File: config.mk
export PLATFORM = asap7
export DESIGN_NAME = adc_spi_responder
export DESIGN_NICKNAME = d
export VERILOG_FILES = /design/src/rtl/adc_spi_responder.sv
export SDC_FILE = /design/constraint.sdc
export NUM_CORES = 1
export LEC_CHECK = 0
export ABC_AREA = 1
export BUFFER_PORTS_ARGS = -buffer_cell BUFx2_ASAP7_75t_R
export CAP_MARGIN = 40
export CORE_UTILIZATION = 40
export CORNER = WC
export DETAILED_ROUTE_END_ITERATION = 10
export GPL_ROUTABILITY_DRIVEN = 1
export PLACE_DENSITY = 0.71
export SLEW_MARGIN = 20
export SYNTH_ARGS = -nofsm -noshare
export SYNTH_HDL_FRONTEND = slang
export SYNTH_SLANG_ARGS = --single-unit
File: constraint.sdc
# times in ps, capacitances in fF
create_clock -name c1m -period 1260 [get_ports c1m]
set_clock_uncertainty 5 [all_clocks]
set_input_delay 63 -clock c1m [delete_from_list [all_inputs] [get_ports c1m]]
set_output_delay 63 -clock c1m [all_outputs]
set_load 2 [all_outputs]
File: src/rtl/adc_spi_responder.sv
// Serial-clocked model of an 8-channel 12-bit SPI ADC (ADC128S022-style framing).
// The address decoded in one frame selects the sample returned in the next.
module adc_spi_responder #(
  parameter int NUM_CH    = 8,
  parameter int DATA_W    = 12,
  parameter int FRAME_LEN = 16
) (
  input  logic                     c1m,
  input  logic                     rst_n,
  input  logic                     CS_n,
  input  logic                     DIN,
  output logic                     DOUT,
  input  logic [NUM_CH*DATA_W-1:0] ch_data,
  input  logic                     pattern_en,
  output logic                     frame_done,
  output logic [2:0]               last_addr,
  output logic [8:0]               frame_cnt
);

  localparam int CNT_W = $clog2(FRAME_LEN);
  localparam logic [CNT_W-1:0] LAST_BIT = CNT_W'(FRAME_LEN - 1);
  localparam logic [CNT_W-1:0] LEAD_BITS = CNT_W'(FRAME_LEN - DATA_W);

  logic [CNT_W-1:0]  bit_cnt;
  logic [CNT_W-1:0]  bit_idx;
  logic [2:0]        addr_next;
  logic [2:0]        addr_cur;
  logic [DATA_W-1:0] shift_reg;
  logic [DATA_W-1:0] load_word;
  logic [2:0]        load_addr;
  logic [8:0]        load_cnt;
  logic [8:0]        frame_cnt_inc;
  logic              frame_end;
  logic              dout_next;

  // One load path serves both the end-of-frame load and the idle reload.
  always_comb begin
    frame_end     = !CS_n && (bit_cnt == LAST_BIT);
    frame_cnt_inc = frame_cnt + 9'd1;
    load_addr     = frame_end ? addr_next : addr_cur;
    load_cnt      = frame_end ? frame_cnt_inc : frame_cnt;
    load_word     = '0;
    if (pattern_en) begin
      load_word = DATA_W'({load_addr, load_cnt});
    end else if (int'(load_addr) < NUM_CH) begin
      load_word = ch_data[int'(load_addr)*DATA_W +: DATA_W];
    end
  end

  always_ff @(posedge c1m or negedge rst_n) begin
    if (!rst_n) begin
      bit_cnt    <= '0;
      addr_next  <= '0;
      addr_cur   <= '0;
      shift_reg  <= '0;
      frame_cnt  <= '0;
      last_addr  <= '0;
      frame_done <= 1'b0;
    end else if (CS_n) begin
      bit_cnt    <= '0;
      addr_next  <= '0;
      shift_reg  <= load_word;
      frame_done <= 1'b0;
    end else begin
      bit_cnt    <= frame_end ? '0 : bit_cnt + 1'b1;
      frame_done <= frame_end;
      if (bit_cnt == CNT_W'(2)) addr_next[2] <= DIN;
      if (bit_cnt == CNT_W'(3)) addr_next[1] <= DIN;
      if (bit_cnt == CNT_W'(4)) addr_next[0] <= DIN;
      if (frame_end) begin
        addr_cur  <= addr_next;
        last_addr <= addr_next;
        frame_cnt <= frame_cnt_inc;
        shift_reg <= load_word;
      end
    end
  end

  // Word is held static during the frame and indexed by position, MSB at p=4.
  always_comb begin
    bit_idx   = LAST_BIT - bit_cnt;
    dout_next = 1'b0;
    if (!CS_n && (bit_cnt >= LEAD_BITS)) begin
      dout_next = shift_reg[bit_idx];
    end
  end

  always_ff @(negedge c1m or negedge rst_n) begin
    if (!rst_n) begin
      DOUT <= 1'b0;
    end else begin
      DOUT <= dout_next;
    end
  end

endmodule

==> results of run 1 <==
==> cells by family (layout without fill, tap and decap cells) <==
logic type             count (synthesis)  count (layout)  synth area share (%)
buffers and inverters                 74             182                  9.54
other                                  1              36                0.0897
AND/OR/NAND/NOR                      141             141                  27.8
AO/OA/AOI/OAI                        143             143                  32.6
XOR/XNOR                               6               6                  1.97
flip-flops                            36              36                  28.0
==> worst max-delay path by stage <==
stage | from | cells past startpoint | endpoint | slack (ps)
after floorplan | bit_cnt[0]$_DFF_PN0_ | 7 | DOUT$_DFF_NN0_ | 271
after CTS | bit_cnt[0]$_DFF_PN0_ | 6 | DOUT$_DFF_NN0_ | 228
after global placement | bit_cnt[0]$_DFF_PN0_ | 6 | DOUT$_DFF_NN0_ | 222
after global routing | bit_cnt[0]$_DFF_PN0_ | 6 | DOUT$_DFF_NN0_ | 211
after detailed placement | bit_cnt[0]$_DFF_PN0_ | 6 | DOUT$_DFF_NN0_ | 211
final | bit_cnt[0]$_DFF_PN0_ | 6 | DOUT$_DFF_NN0_ | 225
==> cells in the final DEF (no fill, tap or decap), drive strengths merged <==
cell type,count
NAND3,7
AND4,1
AOI221,1
NOR2,33
OAI21,54
BUF,130
AOI21,45
OR2,2
OR4,2
AOI211,1
NAND2,28
DFFASRHQN,36
AO221,1
AND3,36
AND2,13
XOR2,6
TIEHI,36
OR3,16
AO21,34
OA21,6
OA221,1
INV,52
NOR3,3
==> metal layers <==
metal	vias to the layer above	routed length [um]
M6	0	0
M1	1593	-
M7	-	0
M3	239	532
M4	52	159
M5	0	43
M2	2085	402
==> where the power goes <==
| part | internal (mW) | total [mW] | switching [mW] |
|---|---|---|---|
| Sequential | 0.0204 | 0.0216 | 0.00108 |
| Clock | 0.00889 | 0.0183 | 0.00935 |
| Combinational | 0.00854 | 0.0183 | 0.00925 |
==> critical path, stage by stage, from the launching register on <==
cell and delay, ps:
DFFASRHQNx1 137, INVx1 67, NOR2x1 35, INVx1 34
OA221x2 55, OR3x1 45, AOI21x1 19
==> stage by stage <==
step | util (%) | hold slack (ps)
2_1_floorplan | - | 29.8
3_3_place_gp | 49.8 | 71.3
3_5_place_dp | 50.1 | 72.4
4_1_cts | 50.9 | 0.156
5_1_grt | 50.9 | 12.2
6_report | 50.9 | 12.8
==> area by class of cell <==
cell class                 count  area, sq um
clock buffer                   6        0.714
fill                         647         58.1
multi-input combinational    290         30.4
inverter                      49         2.23
sequential                    36         13.6
tap                           80         2.33
timing repair buffer         124         9.19
tie                           36         1.57
clock inverter                 3        0.204
==> results.md, run 1 <==
Placement:
- The post-placement cell area is 59.3 sq um.
- Once detailed placement completed, the half-perimeter wirelength came to 952 um.
- Buffers placed on the I/O ports in this run total 114.
- At the end of routability-driven placement, the weighted congestion stood at 0.620.
- The worst setup timing slack at the placement stage is 211 ps.
- The total placed cells including tap cells is 614.

Clocking:
- The clock edge transition at the registers on the reported setup and hold paths is 35 ps.
- The tree built by TritonCTS fans out to 36 sinks.
- The number of buffers inserted during clock tree synthesis is 5.
- The worst-skew pair later-pin latency is 102 ps.
- TritonCTS built the clock tree.
- Counting along the longest clock path gives a buffer depth of 2.
- The number of hold buffers added after CTS was 1.
- The clock tree root driver cell is BUFx4.
- The post-CTS setup repair buffer count is 0.
- The number of H-tree branching levels is 2.
- The post-cts repair resize count is 0.

Global route:
- The leftover overflow at the end of global routing is 0.
- The pin count of the biggest net entering global routing is 31.
- The overall track demand over capacity in global routing is 8.37%.
- The first global-routing pass estimated ~1.8 mm of wire.
- The M2 routing resource usage after global routing is 18.7%.
- The global routing usage on M4 is 4.64%.
- For this run, global-route usage on M3 was measured as 15.9%.
- The layer with the highest usage after global routing is M2.
- The via count of the first global-routing pass is 3928.

STA:
- The transition time at the pin with the least slew margin is 207 ps.
- The final count of pins violating max slew was 0.
- In the post-route analysis, the smallest setup slack over all paths is 225 ps.
- Setup repair after global routing left no endpoint under its margin.
- The headroom to the max-slew limit is a little over a third.
- Setup violations remaining at the end of the flow were counted as 0.
- The total count of hold-check failures in the final report was 0.
- The aggregate negative setup slack is 0 ps.

Setup path:
- The nature of the critical path endpoint is a register.
- The number of cells traversed by the worst register-to-register path is 6.
- The worst register-to-register path ends at DOUT$_DFF_NN0_.
- The arrival time at the worst endpoint is 473 ps.
- The worst-path maximum fanout is 7.
- The category of the worst setup path launch point is a register.
- By startpoint and endpoint, the worst setup path is classified as register to register.
- The launch instance of the worst register-to-register path is bit_cnt[0]$_DFF_PN0_.
- For the worst setup path, the data required time is around 700 ps.
- The register-to-register setup slack is 225 ps.

Cells and area:
- Of the cells placed in the final design, the portion with a size suffix greater than 1 is 31.4%.
- The flip-flop count of the largest register, all copies and words added is 12.
- For this run, the post-layout net count is 644.
- From synthesis to final layout, the design area changed by 23.7%.
- The final instance count without filler cells is 624.
- The number of diodes is 0.
- Once layout is done, the placed cells without fillers occupy 60.3 sq um.

Run:
- The max-capacitance violation count is 0.

Route:
- The routed via count is 3969.
- The violation count after the first detailed-route iteration is 118.
- The per-cell via count in the routed design is 6.36.
- The detailed-route wire length per cell is 1.82 um.
- The detail route stage leaves a number of antenna-violating nets equal to 0.
- The pre-antenna-repair detailed-routing pass consisted of 3 iterations.
- After detailed routing, the number of remaining DRC violations is 0.
- Summed over all layers, the routed wires come to 1.14 mm.

Floorplanning:
- The area inside the core boundary is between 100 and 150 sq um.
- The starting density of the core is 41.2%.
- The horizontal extent of the die is 13.0 um.
- The die area is 170 sq um.
- During I/O placement, the number of pins put on the boundary was 115.
- The floorplan has 40 rows.
- In this run the vertical extent of the chip is approximately 13 um.

Hold path:
- The critical hold path startpoint is CS_n.
- The worst hold path depth is 2.
- The tightest min-delay check is of the primary input to register type.
- For hold timing, the worst endpoint is bit_cnt[0]$_DFF_PN0_.

Power:
- Power comes to 0.0581 mW.
- For this design the static power due to leakage is 616 nW.
- The total power per unit cell area is roughly 960 nW/um^2.
- The worst-case IR drop observed on VDD is 0.604 mV.

Logic synthesis:
- The dominant register cell in the synthesized netlist is DFFASRHQNx1.
- The number of synthesis warnings is 1.
- Synthesis instantiated 32 different standard cells from the library.
- The top cell type by area accounts for 28.0% of the synthesized area.
- The share of synthesized area occupied by flip-flops and latches is 28.0%.
- Synthesis inferred 36 register bits.
- The biggest area contributor in the post-synthesis netlist is DFFASRHQNx1.
- Ranked by total cell area, the synthesized netlist is headed by DFFASRHQNx1 28%, OAI21x1 13%, AOI21x1 11%.
- In the synthesized netlist, the cells that appear most often are 54 x OAI21x1, 47 x INVx1, 45 x AOI21x1.
- The fraction of registers with async set/reset is 100%.
- The post-synthesis instance area is between 40 and 50 sq um.
- Each instance of the synthesized netlist takes up on average around 0.12 sq um.
- The leading cell type by number of instances after synthesis is OAI21x1.
- The gate count of the mapped netlist is 401.

Run status:
- The run finished with clean final reports.
Power figures use the tool's default switching activity.
==> run 2, diff against run 1 <==
clock period = 980 ps   (was 1260 ps; I/O delays follow)
==> run 2 against run 1 <==
Net effect: cell area is 0.63% higher; worst hold slack worse by 8.0 ps; via count increased by 2.2%; largest power group unchanged; combinational power rose by 31%; wire length rose by 4.7%; count of clock-buffer cells in the layout grew 1; register-to-register slack got worse by 140 ps; total power grew 29%; worst setup slack worse by 140 ps; flip-flop and latch count is the same; non-clock buffer count is 3 higher.
==> results.md, run 2 (same netlist as run 1, synthesis figures left out) <==
Cells and area:
- Compared with the post-synthesis result, the final layout area differs by 24.5%.
- The total number of nets in the final design is between 600 and 700.
- In the final layout, the share of cells above drive strength 1 is 31.8%.
- The number of diodes is 0.
- In the layout the commonest cells are 124 x BUFx2, 54 x OAI21x1, 47 x INVx1.
- The most common cell after layout, fill and taps aside is BUFx2.
- The flip-flop count of the largest register, all copies and words added is 12.
- The final core utilization is 51.3%.
- The filler cells instantiated in the layout total roughly 660.
- After routing the design area is just over 60 sq um.
- The area taken by flip-flops and latches is ~14 sq um.
- The multi-input gate area in the final layout is 30.4 sq um.

STA:
- Setup total negative slack on the finished layout was measured at 0 ps.
- Measured against its own limit, the worst slew margin works out to 35.0%.
- The post-layout worst setup margin is ~83 ps.
- On the final layout, the worst hold slack is 4.77 ps.
- The final count of pins violating max slew is 0.
- The total count of hold-check failures in the final report is 0.
- At the pin with the least slew margin, the transition time is 208 ps.
- Setup repair after global routing left no endpoint under its margin.
- The total setup violations reported at the end of the flow is 0.

Hold path:
- The worst hold path belongs to the class primary input to asynchronous set/reset pin.

Route:
- The post-route DRC violation count is 0.
- The routed layout has 4056 vias.
- The per-cell via count in the routed design is 6.47.
- The violation count after the first detailed-route iteration is 60.
- The number of search-and-repair iterations in the first detailed-routing pass is 3.
- The routed design has 1.19 mm of wire.
- Dividing the detail-routed wire length by the instance count gives 1.90 um.
- The remaining antenna violation count after routing is 0.

Setup path:
- The critical path goes through INVx1 > NOR2x1 > INVx1 > OA221x2 > OR3x1 > AOI21x1.
- The required time of the worst setup path is 557 ps.
- The maximum single-stage delay on the critical path is roughly 140 ps.
- The worst-path maximum fanout is 7.
- The cell that appears most often on the critical path is INVx1.
- The arrival time at the worst endpoint is 474 ps.
- For this design, the slowest cell found on the critical path is DFFASRHQNx1.
- The nature of the critical path endpoint is a register.
- The category of the worst setup path launch point is a register.
- The worst setup path is of the register to register kind.

Run:
- Across the run, the number of max-cap violations was 0.

Global route:
- The first-pass GRT wire length is roughly 1.9 mm.
- Entering global routing, the biggest net connects 30 pins.
- The via count of the first global-routing pass is roughly 4000.
- Global routing consumed, over all layers together, slightly below 9% of the routing resources.
- The leftover overflow at the end of global routing is 0.

Floorplanning:
- The height of the chip is 13.0 um.
- The number of cell rows is 40.
- The die covers 170 sq um.
- The horizontal extent of the die is 13.0 um.
- The starting density of the core is 41.2%.
- The area inside the core boundary is 118 sq um.
- Pin placement for this block handled ~120 I/O pins.

Clocking:
- At the later pin of the worst-skew pair, clock insertion delay measures 101 ps.
- The root buffer cell chosen for the clock tree is BUFx4.
- In this run, CTS created clock tree buffers numbering 5.
- TritonCTS built the clock tree.
- The number of H-tree branching levels is 2.
- The clock edge transition at the registers on the reported setup and hold paths is 33 ps.
- The clock passes through at most 2 buffers.
- The clock sink count is 36.
- The post-cts repair resize count is 0.

Run status:
- The run finished with clean final reports.

Power:
- For this design the ratio of total power to cell area is between 1000 and 1500 nW/um^2.
- The peak supply drop is between 0.6 and 0.7 mV.
- Summed over all cells, the static leakage comes to ~620 nW.

Placement:
- Detailed placement finished with a half-perimeter wire length of 966 um.
- The final weighted congestion in routability-driven placement is 0.626.
- Timing analysis after detailed placement gives a worst setup slack of 73.5 ps.
- The post-placement cell area is 59.2 sq um.
- The count of buffers added on input and output ports is 114.
-- run 2: cell types whose count changed in the layout (fill, tap and decap cells not counted) --
| cell | before | now |
|---|---|---|
| BUFx2 | 122 | 124 |
| INVx4 | 2 | 1 |
| BUFx4f | 0 | 1 |
| BUFx10 | 1 | 2 |
-- run 2: layout make-up --
class | instances | share of cell area [%]
Multi-Input combinational cell | 290 | 50.1
Sequential cell | 36 | 22.5
Timing Repair Buffer | 127 | 15.8
Tap cell | 80 | 3.84
Inverter | 49 | 3.68
Tie cell | 36 | 2.59
Clock buffer | 7 | 1.30
Clock inverter | 2 | 0.192
-- run 2: where the power goes --
group / switching (mW) / total, mW / leakage [nW] / internal (mW)
Combinational: 0.0121 / 0.0239 / 526 / 0.0112
Sequential: 0.00143 / 0.0278 / 81.3 / 0.0263
Clock: 0.0116 / 0.0234 / 14.9 / 0.0118
Total: 0.0251 / 0.0750 / 622 / 0.0493
-- run 2: final timing paths --
kind,start,to,slack [ps],cells after the start
setup / recovery,bit_cnt[0]$_DFF_PN0_,DOUT$_DFF_NN0_,83,6
hold / removal,rst_n,frame_cnt[2]$_DFFE_PN0N_,5,3
setup reg to reg,bit_cnt[0]$_DFF_PN0_,DOUT$_DFF_NN0_,83,6
hold reg to reg,last_addr[2]$_DFFE_PN0P_,last_addr[2]$_DFFE_PN0P_,79,1
max in group asynchronous,rst_n,DOUT$_DFF_NN0_,474,3
min in group c1m,DIN,addr_next[0]$_DFFE_PN0P_,11,3
-- run 2: layer usage --
layer	track usage (%)	up-vias	routed length, um	share of wire (%)
M1	-	1599	-	-
M2	19.5	2153	425	36
M3	17.1	243	573	48
M4	4.31	59	150	13
M5	2.14	2	41	3.4
M6	0	0	0	0
M7	0	-	0	0
-- run 2: stage by stage --
stage | std cells | power [mW]
after CTS | 624 | 0.0749
after global routing | 627 | 0.0776
after global placement | 611 | 0.0520
after floorplan | 436 | 0.0448
final | 627 | 0.0750
after detailed placement | 613 | 0.0522
-- run 2: worst max-delay path: cells and delay by family (launching register included) --
| kind | cells | cell delay [ps] |
|---|---|---|
| compound gates | 2 | 73 |
| flops | 1 | 136 |
| simple gates | 2 | 82 |
| buf+inv | 2 | 102 |
-- run 2: timing repair --
item / in CTS / in global routing
setup buffers: 0 / 0
hold endpoints to repair: 16 / 1
hold buffers: 3 / 1
